--- src/rtl/man_txdy.sv ---
// Manchester frame transmitter: DATA_NUM payload bits LSB first, a CCITT CRC-16 MSB first,
// then an idle-high gap. Every output is registered; txd idles high.
module man_txdy #(
  parameter int unsigned CLK_DIV  = 24,
  parameter int unsigned DATA_NUM = 50,
  parameter int unsigned CRC_NUM  = 48,
  parameter int unsigned GAP_HALF = 8
) (
  input  logic                clk,
  input  logic                reset,
  input  logic                start,
  input  logic [DATA_NUM-1:0] data_in,
  output logic                txd,
  output logic                busy,
  output logic                done,
  output logic [15:0]         crc_out
);

  localparam int unsigned HalfW  = $clog2(CLK_DIV + 2);
  localparam int unsigned BitW   = ($clog2(DATA_NUM) > 4) ? $clog2(DATA_NUM) : 4;
  localparam int unsigned GapLen = GAP_HALF * (CLK_DIV + 1);
  localparam int unsigned GapW   = $clog2(GapLen + 1);
  localparam logic [15:0] Poly   = 16'h1021;

  typedef enum logic [1:0] {StIdle, StData, StCrc, StGap} state_e;

  state_e              state_q, state_d;
  logic [HalfW-1:0]    half_cnt_q, half_cnt_d;
  logic                phase_q, phase_d;
  logic [BitW-1:0]     bit_cnt_q, bit_cnt_d;
  logic [GapW-1:0]     gap_cnt_q, gap_cnt_d;
  logic [DATA_NUM-1:0] shift_q, shift_d;
  logic [15:0]         crc_q, crc_d;
  logic                txd_q, txd_d;
  logic                busy_q, busy_d;
  logic                done_q, done_d;

  logic        half_end, first_half_end, bit_end;
  logic        crc_cov;
  logic [15:0] crc_step, crc_new;
  logic [3:0]  crc_idx_cur, crc_idx_nxt;

  always_comb begin
    half_end       = (half_cnt_q == HalfW'(CLK_DIV));
    first_half_end = half_end & ~phase_q;
    bit_end        = half_end & phase_q;
    crc_cov        = (32'(bit_cnt_q) < CRC_NUM);
    crc_step       = {crc_q[14:0], 1'b0} ^ ((shift_q[0] ^ crc_q[15]) ? Poly : 16'h0000);
    crc_new        = crc_cov ? crc_step : crc_q;
    // CRC goes out MSB first, so bit index n selects crc_q[15-n]
    crc_idx_cur    = ~bit_cnt_q[3:0];
    crc_idx_nxt    = ~(bit_cnt_q[3:0] + 4'd1);
  end

  always_comb begin
    state_d    = state_q;
    half_cnt_d = half_cnt_q;
    phase_d    = phase_q;
    bit_cnt_d  = bit_cnt_q;
    gap_cnt_d  = gap_cnt_q;
    shift_d    = shift_q;
    crc_d      = crc_q;
    txd_d      = txd_q;
    busy_d     = busy_q;
    done_d     = 1'b0;

    unique case (state_q)
      StIdle: begin
        txd_d  = 1'b1;
        busy_d = 1'b0;
        if (start) begin
          state_d    = StData;
          shift_d    = data_in;
          crc_d      = 16'h0000;
          half_cnt_d = '0;
          phase_d    = 1'b0;
          bit_cnt_d  = '0;
          busy_d     = 1'b1;
          txd_d      = ~data_in[0];
        end
      end

      StData: begin
        half_cnt_d = half_end ? '0 : half_cnt_q + 1'b1;
        if (first_half_end) begin
          phase_d = 1'b1;
          txd_d   = shift_q[0];
        end else if (bit_end) begin
          phase_d = 1'b0;
          shift_d = shift_q >> 1;
          crc_d   = crc_new;
          if (bit_cnt_q == BitW'(DATA_NUM - 1)) begin
            state_d   = StCrc;
            bit_cnt_d = '0;
            txd_d     = ~crc_new[15];
          end else begin
            bit_cnt_d = bit_cnt_q + 1'b1;
            txd_d     = ~shift_q[1];
          end
        end
      end

      StCrc: begin
        half_cnt_d = half_end ? '0 : half_cnt_q + 1'b1;
        if (first_half_end) begin
          phase_d = 1'b1;
          txd_d   = crc_q[crc_idx_cur];
        end else if (bit_end) begin
          phase_d = 1'b0;
          if (bit_cnt_q[3:0] == 4'd15) begin
            state_d   = StGap;
            bit_cnt_d = '0;
            gap_cnt_d = '0;
            txd_d     = 1'b1;
          end else begin
            bit_cnt_d = bit_cnt_q + 1'b1;
            txd_d     = ~crc_q[crc_idx_nxt];
          end
        end
      end

      StGap: begin
        txd_d = 1'b1;
        if (gap_cnt_q == GapW'(GapLen - 1)) begin
          state_d   = StIdle;
          busy_d    = 1'b0;
          gap_cnt_d = '0;
        end else begin
          gap_cnt_d = gap_cnt_q + 1'b1;
          // registered pulse lands on the final gap cycle
          done_d    = (gap_cnt_q == GapW'(GapLen - 2));
        end
      end

      default: state_d = StIdle;
    endcase
  end

  always_ff @(posedge clk) begin
    if (reset) begin
      state_q    <= StIdle;
      half_cnt_q <= '0;
      phase_q    <= 1'b0;
      bit_cnt_q  <= '0;
      gap_cnt_q  <= '0;
      shift_q    <= '0;
      crc_q      <= 16'h0000;
      txd_q      <= 1'b1;
      busy_q     <= 1'b0;
      done_q     <= 1'b0;
    end else begin
      state_q    <= state_d;
      half_cnt_q <= half_cnt_d;
      phase_q    <= phase_d;
      bit_cnt_q  <= bit_cnt_d;
      gap_cnt_q  <= gap_cnt_d;
      shift_q    <= shift_d;
      crc_q      <= crc_d;
      txd_q      <= txd_d;
      busy_q     <= busy_d;
      done_q     <= done_d;
    end
  end

  assign txd     = txd_q;
  assign busy    = busy_q;
  assign done    = done_q;
  assign crc_out = crc_q;

endmodule
--- config.mk ---
export PLATFORM = ihp-sg13g2
export DESIGN_NAME = man_txdy
export DESIGN_NICKNAME = d
export VERILOG_FILES = /design/src/rtl/man_txdy.sv
export SDC_FILE = /design/constraint.sdc
export NUM_CORES = 1
export LEC_CHECK = 0
export BUFFER_PORTS_ARGS = -buffer_cell sg13g2_buf_2
export CORE_MARGIN = 30
export CORE_UTILIZATION = 60
export CTS_BUF_LIST = sg13g2_buf_2 sg13g2_buf_4 sg13g2_buf_8
export DETAILED_ROUTE_END_ITERATION = 10
export GPL_ROUTABILITY_DRIVEN = 1
export PLACE_DENSITY = 0.92
export RECOVER_POWER = 100
export SLEW_MARGIN = 20
export SYNTH_ARGS = -nofsm -noshare
export SYNTH_HDL_FRONTEND = slang
export SYNTH_SLANG_ARGS = --single-unit
--- constraint.sdc ---
create_clock -name clk -period 3 [get_ports clk]
set_input_delay 0.15 -clock clk [delete_from_list [all_inputs] [get_ports clk]]
set_output_delay 0.15 -clock clk [all_outputs]
set_load 0.02 [all_outputs]
[Yosys cells after proc, flatten, opt, wreduce, memory -nomap -nowiden]
Index checks and enable logic that the tools add are counted.
Word-level totals
  bits in registers: 91
  output and inout port bits: 19
  logic and storage cells: 121
Cells by class
  equal/unequal tests: 20
  reductions and logical operators: 17
  $add $sub $neg: 4
  multiplexer cells: 54
  bitwise operators: 12
  $lt $le $gt $ge: 3
Operator list (number)
  50-bit two-way mux: 3
  50-bit one-hot mux with 2 select lines: 1
  16-bit two-way mux: 4
  6-bit two-way mux: 7
  8-bit two-way mux: 4
  16-bit one-hot mux with 2 select lines: 1
  2-bit != test, second input constant: 9
  6-bit one-hot mux with 3 select lines: 1
  8-bit equality test, second input constant: 2
  2-bit two-way mux: 8
  8-bit one-hot mux with 2 select lines: 1
  16-bit by 13-bit bitwise XOR with 16-bit output: 1
  1-bit two-way mux: 14
  13-bit two-way mux: 1
  4-bit by 5-bit less-than comparator with 1-bit output, second input constant: 2
  5-bit two-way mux: 2
  5-bit one-hot mux with 2 select lines: 1
  8-bit by 1-bit adder with 8-bit output, second input constant: 1
  1-bit binary-select mux with 4-bit select: 2
  4-bit inverter: 2
  2-bit one-hot mux with 4 select lines: 1
  4-bit AND reduction: 2
  8-bit AND reduction: 1
  2-bit nonzero test: 4
  24 further kinds: 35

[Depth between registers and ports, before layout]
  word-level depth: 9
  depth in mapped cells: 9
  depth with buffers taken out: 6

[Worst setup path before layout]
OpenSTA, ideal clock, no wires.
  kind: register to register
  from: reg half_cnt_q[2]
  to: reg crc_q[11] (netlist: crc_out[11])
  clock period less this slack: 1.345 ns
  cell stages (with the launch flop): 9
  path buffers: 2
  slack: 1.655 ns
  required time: 2.881 ns
  data arrival time: 1.226 ns
  cells stage by stage: dfrbpq_1 > nand2b_1 > nor4_2 > mux2_1 > and2_1 > buf_8 > a21oi_2 > buf_4 > a21o_1
On the way
  cells in the longest elaborated chain, start to end: 4
Ends and longest elaborated chain
  start, declared: RTL line 28  | logic [HalfW-1:0] half_cnt_q, half_cnt_d;
  start signal, assigned: RTL line 153  | half_cnt_q <= half_cnt_d;
  5-bit equality test *: RTL line 44  | half_end = (half_cnt_q == HalfW'(CLK_DIV));
  1-bit bitwise AND, on equally long branches: RTL line 46, 45
  2-bit != test (no source line)
  5-bit AND reduction (no source line) *
  end signal, assigned: RTL line 158  | crc_q <= crc_d;
  end, declared: RTL line 33  | logic [15:0] crc_q, crc_d;
Every way passes the cells marked *; elsewhere a longest branch is shown, timed or not.
A chain may end at the register's enable or synchronous reset.

[Final worst setup path]
  from: reg half_cnt_q[2]
  to: reg crc_q[0] (netlist: crc_out[0])
The elaborated chain is that of the path after synthesis.

==> impl_metrics.yaml <==
clock_network:
  clk_latency_ns: 0.34
  cts_made_buffers: 17
  cts_root_buffer: "buf_4"
  cts_buffer_depth: 2
  cts_resized: 0
  clock_sinks: 91
  clk_transition_reported_paths_ns: 0.03
  cts_tree: "built"
  htree_levels: 4
drt:
  vias_per_cell: 5.947
  drc: 0
  ant_nets: 0
  first_pass_iters: 5
  wl_per_cell_um: 24.11
  vias: 4591
  first_iter_violations: 398
  wl_mm: 18.61
logic_synthesis:
  synth-warning-count: 1
  synth_comb_area_leader: "simple AND/OR/NAND/NOR gates"
  synth-seq-cells: 91
  ys_types: 32
  yosys.cell_count.top_type: "nor2_1"
  synthCells: 586
  syn-cell-area_um2: 9435
  synth_top_area_cell: "dfrbpq_1"
  synth_compound_area_share_pct: 9.017
  muxShareOfSynthArea_pct: 11.94
  avgSynthCellArea_um2: 16.10
  synth_top_area_share_pct: 47.25
  yosys-top-cells-count: "nor2_1, dfrbpq_1, mux2_1"
  synthFlopType: "dfrbpq_1"
  synth_simple_gate_area_share_pct: 25.50
  synth_seq_area_share_pct: 47.25
  synth_xor_area_share_pct: 1.231
  yosys-top-cells-area: "dfrbpq_1, mux2_1, nor2_1"
timing:
  setup_ws_ns: 1.244
  setup_viol: 0
  relSlewSlack_pct: 84.11
  timing.clock.skew_ns: 0.002973
  timing.hold.ws_ns: 0.02319
  tightest_slew_ns: 0.3985
  fin_crit_sh_pct: 58.54
  rsz0062_at_grt: "no"
  fmax_mhz: 569.5
  drv_fanout: 1
  slew_viol_final: 0
  setup_tns_ns: 0
  period_needed_ns: 1.756
  hold_violations: 0
placement:
  dpl_worst_slack_ns: 1.350
  gp_congestion: 0.5251
  place.port_buffers: 71
  hpwl_mm: 14.89
power_and_ir_drop:
  power_density_nw_per_um2: 247.0
  peakVddDrop_uv: 3236
  p_leak_nw: 338.7
die:
  die_area_um2: 34370
  die_w_um: 185.4
  row_count: 33
  start_util_pct: 60.61
  core-area_um2: 15570
  die_y_um: 185.4
  num_io_pins: 72
  tap_cells: 0
min_path:
  whs_path_depth: 3
  min-delay-path-class: "input pin to register"
grt:
  grt_pass1_vias: 4674
  overflow: 0
  grt.total_usage_pct: 7.379
  antenna_found_initial: 0
  grt_first_pass_wirelength_mm: 29.80
  grt_max_degree: 17
run_status:
  status: "finished with violations"
  violations: "fanout limit"
critical_path:
  reg2regPathDepth: 8
  cpMostUsedCell: "buf_1"
  cp_slowest_cell: "nor4_1"
  arrival_ns: 1.98
  slowest_delay_ns: 0.29
  crit_fanout: 8
  critical_path_class: "register to register"
  crit_path_end_kind: "register"
  required_ns: 3.22
  cp_cell_sequence: "nand2b_1, nor4_1, mux2_1, and2_1, a21oi_1, buf_1, buf_1, a21o_1"
  critPathLaunchType: "register"
cells_and_area:
  area_growth_pct: 17.37
  final_nets: 822
  drive_gt1_share_pct: 8.808
  diodes: 0
  fillCellCount: 728
job:
  maxCapViolCount: 0
-- metrics by stage --
stage | std cells | power (mW) | utilization (%) | area, um2
after floorplan | 676 | 1.963 | - | 10090
after global placement | 749 | 2.022 | 68.67 | 10690
after detailed placement | 749 | 2.036 | 68.67 | 10690
after CTS | 772 | 2.744 | 71.47 | 11130
after global routing | 772 | 2.823 | 71.13 | 11070
final | 772 | 2.736 | 71.13 | 11070
-- cell families (layout without fill, tap and decap cells) --
family | after synthesis | in the layout
and+or+nand+nor | 284 | 284
DFF | 91 | 91
AOI/OAI and AO/OA | 81 | 81
muxes | 61 | 61
buffers and inverters | 60 | 156
xor gates and xnor gates | 8 | 8
other | 1 | 91
-- layout make-up --
type	count	area [um2]	share of cell area, %
multi-input combinational	434	4483	40.49
sequential	91	4458	40.26
timing repair buffer	122	987.0	8.914
tie	91	660.4	5.964
clock buffer	17	391.9	3.539
inverter	12	65.32	0.5899
clock inverter	5	27.22	0.2458
-- layout by cell type (no fill, tap or decap), drive strengths merged --
cell and count:
and3 3, mux4 1, or3 3, mux2 60, nor3 58, nor2b 7, xor2 1, nand2 18
a22oi 6, or2 1, nand2b 10, o21ai 24, nand3b 8, nand3 13, buf 138, dfrbpq 91
xnor2 7, nand4 8, nor4 5, inv 17, dlygate4sd3 1, a221oi 5, a21o 20, and4 1
tiehi 91, nor2 126, a21oi 26, and2 23
-- path summary, 6_finish.rpt --
kind,start,end,slack [ns]
hold / removal,data_in[49],shift_q[49]$_SDFFE_PP0P_,0.02
hold reg to reg,busy$_SDFFE_PP0P_,busy$_SDFFE_PP0P_,0.31
setup / recovery,half_cnt_q[2]$_SDFFE_PP0P_,crc_out[0]$_SDFFE_PP0P_,1.24
setup reg to reg,half_cnt_q[2]$_SDFFE_PP0P_,crc_out[0]$_SDFFE_PP0P_,1.24
-- critical path, delay by kind of cell (launching register included) --
kind	cells	cell delay [ns]
buf+inv	2	0.31
flops	1	0.22
compound gates	2	0.30
simple gates	3	0.62
mux	1	0.18
-- what timing repair did --
| item | CTS | global route |
|---|---|---|
| endpoints found under the hold margin | 4 | 0 |
| hold buffers | 1 | 0 |
| setup buffers | 0 | 0 |
-- flip-flops by register name, summed over array words and instances, names as in the netlist --
name / flops
bit_cnt_q: 6
state_q: 2
half_cnt_q: 5
txd: 1
done: 1
gap_cnt_q: 8
phase_q: 1
busy: 1
shift_q: 50
crc_out: 16
-- metal layers --
metal	track usage [%]	vias to the layer above	routed length (um)
Metal4	0.07787	0	643
Metal1	-	2360	-
Metal5	0	-	0
Metal2	19.94	2098	10280
Metal3	10.55	133	7695
-- report_power, final --
group / internal [mW] / switching, mW / total, mW
Combinational: 0.128 / 0.148 / 0.276
Clock: 0.407 / 0.304 / 0.711
Sequential: 1.72 / 0.0249 / 1.75
Total: 2.26 / 0.477 / 2.74
Power figures use the tool's default switching activity.
